--- src/rtl/button_debouncer_bank.sv ---
// N-channel push-button debouncer: two-flop synchroniser, per-channel stability
// counter, debounced level plus press / release / long-press strobes.
module button_debouncer_bank #(
    parameter int N_CH         = 4,
    parameter int ACTIVE_LOW   = 1,
    parameter int DEBOUNCE_CNT = 65535,
    parameter int LONG_CNT     = 0
) (
    input  logic            clk,
    input  logic            rst_n,
    input  logic [N_CH-1:0] buttons_raw,
    output logic [N_CH-1:0] button_state,
    output logic [N_CH-1:0] press_pulse,
    output logic [N_CH-1:0] release_pulse,
    output logic [N_CH-1:0] long_pulse
);

    localparam int              CNT_W    = $clog2(DEBOUNCE_CNT + 1);
    localparam logic [CNT_W-1:0] CNT_TERM = CNT_W'(DEBOUNCE_CNT);
    localparam logic [N_CH-1:0] POL_MASK = (ACTIVE_LOW != 0) ? {N_CH{1'b1}} : {N_CH{1'b0}};

    logic [N_CH-1:0]  sync0_q, sync0_d;
    logic [N_CH-1:0]  sync1_q, sync1_d;
    logic [N_CH-1:0]  state_q, state_d;
    logic [N_CH-1:0]  press_q, press_d;
    logic [N_CH-1:0]  release_q, release_d;
    logic [CNT_W-1:0] cnt_q [N_CH];
    logic [CNT_W-1:0] cnt_d [N_CH];

    // Polarity is folded in before the first flop so every later stage sees 1 = pressed.
    always_comb begin
        sync0_d = buttons_raw ^ POL_MASK;
        sync1_d = sync0_q;
    end

    always_ff @(posedge clk or negedge rst_n) begin
        if (!rst_n) begin
            sync0_q <= '0;
            sync1_q <= '0;
        end else begin
            sync0_q <= sync0_d;
            sync1_q <= sync1_d;
        end
    end

    // A disagreement must persist for DEBOUNCE_CNT+1 consecutive edges before the level flips;
    // any agreement in between drops the count back to zero.
    always_comb begin
        state_d   = state_q;
        press_d   = '0;
        release_d = '0;
        for (int i = 0; i < N_CH; i++) begin
            cnt_d[i] = '0;
            if (sync1_q[i] != state_q[i]) begin
                if (cnt_q[i] == CNT_TERM) begin
                    state_d[i]   = ~state_q[i];
                    press_d[i]   = ~state_q[i];
                    release_d[i] = state_q[i];
                end else begin
                    cnt_d[i] = cnt_q[i] + 1'b1;
                end
            end
        end
    end

    always_ff @(posedge clk or negedge rst_n) begin
        if (!rst_n) begin
            state_q   <= '0;
            press_q   <= '0;
            release_q <= '0;
            for (int i = 0; i < N_CH; i++) begin
                cnt_q[i] <= '0;
            end
        end else begin
            state_q   <= state_d;
            press_q   <= press_d;
            release_q <= release_d;
            for (int i = 0; i < N_CH; i++) begin
                cnt_q[i] <= cnt_d[i];
            end
        end
    end

    assign button_state  = state_q;
    assign press_pulse   = press_q;
    assign release_pulse = release_q;

    generate
        if (LONG_CNT > 0) begin : g_long
            localparam int               HOLD_W    = $clog2(LONG_CNT + 1);
            localparam logic [HOLD_W-1:0] HOLD_TERM = HOLD_W'(LONG_CNT);
            localparam logic [HOLD_W-1:0] HOLD_LAST = HOLD_W'(LONG_CNT - 1);

            logic [HOLD_W-1:0] hold_q [N_CH];
            logic [HOLD_W-1:0] hold_d [N_CH];
            logic [N_CH-1:0]   long_q, long_d;

            // Hold counter saturates at LONG_CNT, so a single press yields at most one strobe.
            always_comb begin
                long_d = '0;
                for (int i = 0; i < N_CH; i++) begin
                    hold_d[i] = '0;
                    if (state_q[i]) begin
                        if (hold_q[i] < HOLD_TERM) begin
                            hold_d[i] = hold_q[i] + 1'b1;
                            long_d[i] = (hold_q[i] == HOLD_LAST);
                        end else begin
                            hold_d[i] = hold_q[i];
                        end
                    end
                end
            end

            always_ff @(posedge clk or negedge rst_n) begin
                if (!rst_n) begin
                    long_q <= '0;
                    for (int i = 0; i < N_CH; i++) begin
                        hold_q[i] <= '0;
                    end
                end else begin
                    long_q <= long_d;
                    for (int i = 0; i < N_CH; i++) begin
                        hold_q[i] <= hold_d[i];
                    end
                end
            end

            assign long_pulse = long_q;
        end else begin : g_no_long
            assign long_pulse = '0;
        end
    endgenerate

endmodule

--- config.mk ---
export PLATFORM = ihp-sg13g2
export DESIGN_NAME = button_debouncer_bank
export DESIGN_NICKNAME = d
export VERILOG_FILES = /design/src/rtl/button_debouncer_bank.sv
export SDC_FILE = /design/constraint.sdc
export NUM_CORES = 1
export LEC_CHECK = 0
export BUFFER_PORTS_ARGS = -buffer_cell sg13g2_buf_2
export CAP_MARGIN = 40
export CORE_MARGIN = 20
export CORE_UTILIZATION = 55
export CTS_CLUSTER_DIAMETER = 120
export DETAILED_ROUTE_END_ITERATION = 8
export PLACE_DENSITY_LB_ADDON = 0.08
export SETUP_SLACK_MARGIN = 0.4
export SLEW_MARGIN = 20
export SYNTH_ARGS = -nofsm -noshare
export SYNTH_HDL_FRONTEND = slang
export SYNTH_SLANG_ARGS = --single-unit
--- constraint.sdc ---
create_clock -name clk -period 1.6 [get_ports clk]
set_clock_uncertainty 0.15 [all_clocks]
set_input_delay 0.32 -clock clk [delete_from_list [all_inputs] [get_ports clk]]
set_output_delay 0.32 -clock clk [all_outputs]
set_load 0.01 [all_outputs]
# Word level (Yosys, flattened, before mapping)
# Index checks and enable logic that the tools add are counted.
# totals
regBits	84
inputBits	6
# op_classes
add_sub_neg	4
n_eq_ne	8
mux	24
bitwise_logic	5
reduce_logical	4
# ops
cell	count
16-bit 2-to-1 mux	8
16-bit by 1-bit adder with 16-bit output (second input constant)	4
16-bit == test (second input constant)	4
1-bit 2-to-1 mux	16
2-bit AND reduction	4
1-bit inequality test	4
1-bit inverter	4
4-bit inverter	1

# Depth between registers and ports, before layout
# Gate-level depths: netlist (run 1).
# logic_depth
ltp_word	3
mapped_depth	5
ltp_nobuf	4

# Worst setup path after synthesis (run 1)
# Ideal clock, no wire load.
# synth_timing
path_type	reg2reg
startpoint	reg cnt_q[49] in the netlist's numbering
endpoint	reg state_q[0] (netlist: button_state[0])
setup_ns	0.119
arrival_time_ns	0.885
slack_ns	0.447
stages_incl_launch_ff	5
path_cell_list	dfrbpq_1 -> and4_1 -> nand3_1 -> or4_1 -> mux2_1
# synth_via
elab_chain_cells	2
# synth_lines
element	line_no	text
from (decl)	27	logic [CNT_W-1:0] cnt_q [N_CH];
from (signal, indexed assignment)	79	cnt_q[i] <= cnt_d[i];
16-bit == test	55	if (cnt_q[i] == CNT_TERM) begin
2-bit AND reduction (no source line)	--	
to (signal assigned)	75	state_q <= state_d;
to (decl)	24	logic [N_CH-1:0] state_q, state_d;
# No other way between the ends.
# A chain may end at the register's enable or synchronous reset.

# Final worst setup path (run 1)
# layout_timing
startpoint	reg cnt_q[3] in the netlist's numbering
endpoint	reg state_q[3] (netlist: button_state[3])
# The elaborated chain is that of the path after synthesis.

==> flow_metrics.env, run 1 <==
export IMPL_grt_total_usage_pct=6.03
export IMPL_wl_per_cell_um=20.9
export IMPL_synth_flop_cell="dfrbpq_1"
export IMPL_gp_congestion=0.525
export IMPL_synth_top_area_share_pct=60.2
export IMPL_hold_violations=0
export IMPL_period_needed_ps=1200
export IMPL_synth_avg_cell_area_sq_um=18.9
export IMPL_synth_seq_cells=84
export IMPL_path_clk_slew_ps=30
export IMPL_coreArea_sq_um=11800
export IMPL_finalNetCount=467
export IMPL_finalNonFillerCells=471
export IMPL_place_area_sq_um=7150
export IMPL_regToRegSetupSlack_ps=400
export IMPL_drc=0
export IMPL_min_delay_start="sync0_q[3]"
export IMPL_power_density_nw_per_um2=525
export IMPL_viasPerCell=5.72
export IMPL_postRouteAntennaNets=0
export IMPL_required_ps=1670
export IMPL_swShare_pct=14.3
export IMPL_multi_input_area_sq_um=2600
export IMPL_synth_most_common_cell="dfrbpq_1"
export IMPL_cts_tree="done"
export IMPL_ys_types=24
export IMPL_netlist_top_cells_count="84 x dfrbpq_1, 68 x nor2_1, 48 x xnor2_1"
export IMPL_die_x_um=152
export IMPL_totalWireLength_mm=9.85
export IMPL_numCtsBuffers=17
export IMPL_timing_setup_tns_ps=0
export IMPL_p_sw_mw=0.618
export IMPL_hold_depth=0
export IMPL_antenna_found_initial=0
export IMPL_rr_worst_depth=5
export IMPL_tap_cells=0
export IMPL_synth_cell_area_sq_um=6840
export IMPL_cts_root_buffer="buf_4"
export IMPL_min_to="sync1_q[3]"
export IMPL_cp_start_kind="register"
export IMPL_clock_path_buffers=2
export IMPL_reg2reg_from="cnt_q[3]"
export IMPL_yosysSeqAreaShare_pct=60.2
export IMPL_violations="fanout limit"
export IMPL_grt_pass1_wl_mm=16.2
export IMPL_crit_type="register to register"
export IMPL_portBuffers=17
export IMPL_initial_core_util_pct=58.0
export IMPL_period_share_pct=75.1
export IMPL_grt_max_degree=17
export IMPL_setup_worst_path_end_class="register"
export IMPL_arrival_ps=1270
export IMPL_hold_path_class="register to register"
export IMPL_worst_pin_slew_ps=235
export IMPL_overflow=0
export IMPL_io_pins=22
export IMPL_max_slew_margin_pct=90.6
export IMPL_status="complete, but fails checks"
export IMPL_seqCellArea_sq_um=4150
export IMPL_p_leak_nw=270
export IMPL_synthCells=362
export IMPL_antennaDiodeCount=0
export IMPL_power_frac_seq_pct=67.2
export IMPL_internal_power_mw=3.69
export IMPL_die_area_sq_um=23000
export IMPL_rsz0062_at_grt="true"
export IMPL_synth_top_area_cell="dfrbpq_1"
export IMPL_stdcell_area_sq_um=8210
export IMPL_syn2layout_area_growth_pct=20.1
export IMPL_p_clk_share_pct=30.4
export IMPL_placed_cells=397
export IMPL_p_comb_share_pct=2.4
export IMPL_dp_hpwl_mm=6.37
export IMPL_row_count=28
export IMPL_max_freq_mhz=833
export IMPL_vias=2695
export IMPL_crit_fanout=3
export IMPL_ir_worst_vdd_mv=6.68
export IMPL_n_fill_cell=528
export IMPL_timing_rr_end="button_state[3]"
export IMPL_die_y_um=152
export IMPL_clock_latency_ps=330
export IMPL_drive_above_1_share_pct=18.7
export IMPL_slew_viol_final=0
export IMPL_grt_pass1_vias=2826
export IMPL_final_setup_viol_count=0
export IMPL_drt_pass1_iter_count=4
export IMPL_synthTopCellsByArea="dfrbpq_1 60%, xnor2_1 10%, nor2_1 7.2%"
export IMPL_htree_levels=4
export IMPL_cts_num_sinks=84
export IMPL_drt_iter0_drc=117
export IMPL_drv_fanout=1
export IMPL_cap_viol_max_count=0
export IMPL_ys_warn_count=1
[routing by layer]
layer	wire, um	GRT usage [%]	vias up	share of wire [%]
Metal3	4290	9.67	24	44
Metal5	0	0	-	0
Metal4	144	0	0	1.5
Metal1	-	-	1461	-
Metal2	5420	15.1	1210	55
[power by group through the flow]
stage | clock, mW | combinational [mW] | sequential [mW]
2_1_floorplan | 0 | 0.0363 | 2.92
3_3_place_gp | 0 | 0.0856 | 2.92
3_5_place_dp | 0 | 0.0873 | 2.92
4_1_cts | 1.34 | 0.0944 | 2.89
5_1_grt | 1.43 | 0.117 | 2.89
6_report | 1.31 | 0.105 | 2.89
[registers in the layout, summed over array words and instances, names as in the netlist]
name           flops
cnt_q             64
button_state       4
press_pulse        4
release_pulse      4
sync0_q            4
sync1_q            4
[logic make-up (layout without fill, tap and decap cells)]
kind of cell	after synthesis	after routing	share of synthesized area, %
AND/OR/NAND/NOR	166	166	21.3
other	1	4	0.106
AO/OA/AOI/OAI	3	3	0.398
XOR/XNOR	62	62	13.2
flip-flops	84	84	60.2
buffers and inverters	42	148	3.79
multiplexers	4	4	1.06
[worst max path at each step]
stage / startpoint / endpoint / slack, ps / depth (start not counted)
after floorplan: cnt_q[49] / button_state[0] / 450 / 4
after global placement: cnt_q[0] / cnt_q[13] / 280 / 5
after detailed placement: cnt_q[0] / cnt_q[13] / 210 / 5
after CTS: cnt_q[0] / cnt_q[13] / 330 / 6
after global routing: cnt_q[8] / release_pulse[3] / 300 / 5
final: cnt_q[3] / button_state[3] / 400 / 5
[layout make-up]
class                      instances  area share (%)
sequential                        84            50.5
clock buffer                      17            4.77
timing repair buffer              93            10.1
multi-input combinational        235            31.7
inverter                          26            1.72
clock inverter                    12           0.795
tie                                4           0.354
[layout by cell type, fill, tap and decap left out]
cell type / instances
tielo: 4
nand4_1: 12
o21ai_1: 1
a21oi_1: 2
buf_2: 29
nand2_1: 18
dfrbpq_1: 66
nor3_1: 15
or3_1: 1
nor3_2: 6
nor4_2: 11
or4_1: 3
xor2_1: 14
nand3_1: 16
nor2_1: 68
dfrbpq_2: 18
nor4_1: 7
and2_1: 1
mux2_1: 4
buf_8: 18
or2_1: 2
inv_1: 38
dlygate4sd3_1: 4
nand2b_1: 3
buf_1: 53
buf_4: 6
xnor2_1: 48
and4_1: 3
[critical path, cell delays in order, from the launching register on]
cell	delay (ps)
dfrbpq_1	190
nand4_1	120
buf_2	110
nor3_2	110
nand4_1	220
mux2_1	180
[timing repair]
| action | in CTS | in global routing |
|---|---|---|
| gates resized for setup | 9 | 34 |
| hold buffers | 4 | 0 |
| endpoints found under the setup margin | 31 | 39 |
| endpoints found under the hold margin | 4 | 0 |
| setup buffers | 15 | 26 |
| pin swaps | 8 | 21 |
[through the flow]
stage          utilization, %  power [mW]  hold WS, ps  setup WS (ps)
2_1_floorplan               -        2.95         33.6            447
4_1_cts                  66.7        4.32         44.4            333
3_5_place_dp             60.6        3.01         38.9            211
5_1_grt                  69.7        4.44         42.2            302
6_report                 69.7        4.31         43.8            399
3_3_place_gp             60.6        3.00         35.2            280
No activity file was read; power rests on OpenSTA's default activity.
==> run 2: changes to the inputs <==
CORE_UTILIZATION = 53   (was 55)
clock period = 1 ns   (was 1.6 ns; I/O delays follow)
==> flow_metrics.env, run 2 (synthesis gave the netlist of run 1 again) <==
export IMPL_status="complete, but fails checks"
export IMPL_violations="fanout limit, setup timing"
export IMPL_overflow=0
export IMPL_grt_pass1_vias=3234
export IMPL_gp_congestion=0.499
export IMPL_top_register="cnt_q"
export IMPL_arrival_ps=1240
export IMPL_p_leak_nw=239
export IMPL_critPathSlowestCell="dfrbpq_2"
export IMPL_crit_fanout=2
export IMPL_rsz0062_at_grt="true"
export IMPL_power_density_nw_per_um2=724
export IMPL_metal4WireLength_um=134
export IMPL_numCtsBuffers=17
export IMPL_die_y_um=154
export IMPL_portBuffers=17
export IMPL_antenna_found_initial=0
export IMPL_initial_core_util_pct=55.1
export IMPL_die_x_um=154
export IMPL_drt_pass1_iter_count=4
export IMPL_final_setup_viol_count=52
export IMPL_vias=3066
export IMPL_wl_per_cell_um=19.2
export IMPL_largest_reg_flops=64
export IMPL_clock_path_buffers=2
export IMPL_slew_viol_final=0
export IMPL_metal2Wirelength_mm=6.67
export IMPL_max_stage_delay_ps=190
export IMPL_path_clk_slew_ps=40
export IMPL_setup_worst_path_end_class="register"
export IMPL_max_freq_mhz=838
export IMPL_ir_worst_vdd_mv=12.0
export IMPL_clock_latency_ps=330
export IMPL_cap_viol_max_count=0
export IMPL_io_pins=22
export IMPL_period_needed_ps=1190
export IMPL_finalNetCount=574
export IMPL_worst_pin_slew_ps=188
export IMPL_finalPower_mw=7.03
export IMPL_finish_utilization_pct=78.2
export IMPL_crit_type="register to register"
export IMPL_setup_ws_ps=-193
export IMPL_htree_levels=4
export IMPL_max_slew_margin_pct=92.5
export IMPL_syn2layout_area_growth_pct=42.0
export IMPL_final_common_cell="buf_1"
export IMPL_cts_tree="done"
export IMPL_most_common_layout_cells="120 x buf_1, 54 x dfrbpq_1, 52 x nor2_1"
export IMPL_cp_start_kind="register"
export IMPL_cts_root_buffer="buf_4"
export IMPL_antennaDiodeCount=0
export IMPL_grt_total_usage_pct=6.68
export IMPL_coreArea_sq_um=12400
export IMPL_required_ps=1050
export IMPL_crit_chain="nand4_1, buf_1, nor3_2, nand4_1, buf_2, nor3_2"
export IMPL_totalWireLength_mm=11.1
export IMPL_postRouteAntennaNets=0
export IMPL_drive_above_1_share_pct=31.7
export IMPL_dp_hpwl_mm=7.09
export IMPL_hold_path_class="primary input to asynchronous set/reset pin"
export IMPL_drv_fanout=1
export IMPL_drt_iter0_drc=139
export IMPL_dr_wl_metal3_mm=4.31
export IMPL_cts_num_sinks=84
export IMPL_hold_violations=0
export IMPL_period_share_pct=119
export IMPL_grt_max_degree=17
export IMPL_row_count=29
export IMPL_viasPerCell=5.29
export IMPL_drc=0
export IMPL_tap_cells=0
export IMPL_die_area_sq_um=23600
export IMPL_grt_pass1_wl_mm=18.5
run 2: through the flow:
step | TNS, ps | cells | cell area, sq um | hold slack (ps) | setup WS, ps
after CTS | -3220 | 558 | 9370 | 14.6 | -124
after detailed placement | -3180 | 489 | 8210 | 37.2 | -130
after global routing | -7360 | 580 | 9720 | 10.6 | -260
after floorplan | -1810 | 365 | 7060 | 33.6 | -123
final | -4180 | 580 | 9720 | 21.8 | -193
after global placement | -2590 | 489 | 8210 | 36.4 | -109
run 2: layout make-up:
cell class	count	area, sq um
Inverter	26	142
Clock buffer	19	406
Clock inverter	12	65.3
Timing Repair Buffer	200	2040
Multi-Input combinational cell	235	2860
Fill cell	494	2700
Sequential cell	84	4170
Tie cell	4	29.0
run 2: power by group:
| group | switching (mW) | internal [mW] |
|---|---|---|
| sequential | 0.0216 | 4.61 |
| clock | 0.889 | 1.26 |
| combinational | 0.131 | 0.123 |
| total | 1.04 | 5.99 |
run 2: path summary, 6_finish.rpt:
kind	from	end	slack (ps)	cells past startpoint
worst max-delay path	cnt_q[0]	press_pulse[3]	-190	6
worst min-delay path	rst_n	cnt_q[40]	20	2
worst max register to register	cnt_q[0]	press_pulse[3]	-190	6
worst min register to register	sync0_q[3]	sync1_q[3]	40	0
max in group asynchronous	rst_n	button_state[2]	460	3
min in group clk	sync0_q[3]	sync1_q[3]	40	0
run 2: repair_timing:
action / 4_1_cts / 5_1_grt
setup buffers: 34 / 22
pin swaps: 38 / 50
endpoints found under the hold margin: 4 / 0
gates resized for setup: 63 / 29
endpoints found under the setup margin: 88 / 88
hold buffers: 4 / 0
run 2: per-layer routing:
metal   vias to the layer above  GRT usage, %  part of all wire, %
Metal1                     1681             -                    -
Metal2                     1346          18.2                   60
Metal5                        -             0                 0.12
Metal3                       36          9.60                   39
Metal4                        3             0                  1.2
run 2: critical path: cells and delay by family (launching register included):
kind / cells / cell delay (ps)
and+or+nand+nor: 4 / 490
buffers and inverters: 2 / 240
DFF: 1 / 190
==> run 3: changes to the inputs <==
BUFFER_PORTS_ARGS = -buffer_cell sg13g2_buf_1   (was -buffer_cell sg13g2_buf_2)
HOLD_SLACK_MARGIN = 0.1   (was default)
==> flow_metrics.env, run 3 (synthesis gave the netlist of run 1 again) <==
export IMPL_status="complete, but fails checks"
export IMPL_violations="fanout limit, setup timing"
export IMPL_die_y_um=154
export IMPL_antennaDiodeCount=0
export IMPL_vias=3046
export IMPL_dp_hpwl_mm=7.30
export IMPL_setup_worst_path_end_class="register"
export IMPL_postRouteAntennaNets=0
export IMPL_whs_ps=43.6
export IMPL_cap_viol_max_count=0
export IMPL_drive_above_1_share_pct=32.5
export IMPL_finalPower_mw=7.04
export IMPL_setup_ws_ps=-148
export IMPL_drc=0
export IMPL_path_clk_slew_ps=30
export IMPL_rsz0062_at_grt="true"
export IMPL_crit_fanout=5
export IMPL_worst_pin_slew_ps=206
export IMPL_p_leak_nw=245
export IMPL_period_share_pct=115
export IMPL_most_common_layout_cells="118 x buf_1, 55 x dfrbpq_1, 48 x xnor2_1"
export IMPL_syn2layout_area_growth_pct=43.0
export IMPL_max_stage_delay_ps=180
export IMPL_grt_pass1_wl_mm=18.8
export IMPL_antenna_found_initial=0
export IMPL_finalNetCount=569
export IMPL_pre_cts_slack_ps=-113
export IMPL_grt_pass1_vias=3219
export IMPL_power_density_nw_per_um2=720
export IMPL_final_setup_viol_count=50
export IMPL_final_common_cell="buf_1"
export IMPL_arrival_ps=1210
export IMPL_largest_reg_flops=64
export IMPL_initial_core_util_pct=55.1
export IMPL_top_register="cnt_q"
export IMPL_drv_fanout=1
export IMPL_clock_latency_ps=340
export IMPL_gp_congestion=0.491
export IMPL_grt_total_usage_pct=6.79
export IMPL_crit_type="register to register"
export IMPL_crit_chain="nand4_1, buf_4, nor3_2, nand4_1, buf_2, mux2_1"
export IMPL_clock_path_buffers=2
export IMPL_numCtsBuffers=17
export IMPL_timing_setup_tns_ps=-3410
export IMPL_htree_levels=4
export IMPL_viasPerCell=5.29
export IMPL_period_needed_ps=1150
export IMPL_die_x_um=154
export IMPL_coreArea_sq_um=12400
export IMPL_cp_start_kind="register"
export IMPL_n_fill_cell=445
export IMPL_slew_viol_final=0
export IMPL_io_pins=22
export IMPL_overflow=0
export IMPL_cpMostUsedCell="nand4_1"
export IMPL_required_ps=1070
export IMPL_max_slew_margin_pct=91.8
export IMPL_portBuffers=17
export IMPL_max_freq_mhz=871
export IMPL_drt_pass1_iter_count=4
export IMPL_tap_cells=0
export IMPL_hold_violations=0
export IMPL_cts_num_sinks=84
export IMPL_wl_per_cell_um=19.9
export IMPL_die_area_sq_um=23600
export IMPL_hold_path_class="register to register"
export IMPL_totalWireLength_mm=11.5
export IMPL_critPathSlowestCell="dfrbpq_1"
export IMPL_cts_tree="done"
export IMPL_drt_iter0_drc=124
export IMPL_hold_buffers=4
export IMPL_grt_max_degree=17
export IMPL_ir_worst_vdd_mv=15.0
export IMPL_row_count=29
export IMPL_cts_root_buffer="buf_4"
run 3: cell types whose count changed in the layout (fill, tap and decap cells not counted), moves of 2 or more:
cell / previous run / this run
buf_2: 40 / 33
nor2_1: 52 / 47
nor2_2: 16 / 21
buf_1: 120 / 118
buf_4: 16 / 18
buf_8: 39 / 41
run 3: critical path: cells and delay by family, from the launching register on:
family / cells / cell delay [ps]
AND/OR/NAND/NOR: 3 / 330
buffers and inverters: 2 / 240
flip-flops: 1 / 180
multiplexers: 1 / 130
run 3: path summary, 6_finish.rpt:
kind / from / endpoint / slack, ps / cells past startpoint
worst max-delay path: cnt_q[3] / button_state[3] / -150 / 6
worst min-delay path: sync0_q[2] / sync1_q[2] / 40 / 0
worst max register to register: cnt_q[3] / button_state[3] / -150 / 6
worst min register to register: sync0_q[2] / sync1_q[2] / 40 / 0
max in group asynchronous: rst_n / cnt_q[57] / 430 / 3
min in group asynchronous: rst_n / sync0_q[0] / 70 / 2
run 3: final cells by class:
cell class	count	area (sq um)	share of cell area (%)
Clock buffer	20	414	4.23
Clock inverter	12	65.3	0.668
Inverter	26	142	1.45
Multi-Input combinational cell	235	2880	29.5
Sequential cell	84	4170	42.6
Tie cell	4	29.0	0.297
Timing Repair Buffer	195	2080	21.3
run 3: per-layer routing:
metal	part of all wire (%)	track usage (%)	vias up	wire (um)
Metal1	-	-	1674	-
Metal2	59	17.9	1333	6750
Metal3	40	10.2	39	4560
Metal4	1.3	0	0	145
Metal5	0	0	-	0
run 3: power by group:
part           internal (mW)  total [mW]  switching, mW
Sequential              4.60        4.62         0.0205
Clock                   1.28        2.17          0.891
Combinational          0.115       0.250          0.135
Total                   5.99        7.04           1.05
run 3: what timing repair did:
action	4_1_cts	5_1_grt
hold endpoints to repair	19	15
endpoints found under the setup margin	88	88
setup buffers	34	22
gates resized for setup	81	39
pin swaps	60	44
run 3: stage by stage:
stage	area [sq um]	cells	util [%]
final	9780	576	78.8
after global routing	9780	576	78.8
after CTS	9370	554	75.5
after detailed placement	8120	484	65.4
after global placement	8120	484	65.4
after floorplan	7060	365	-
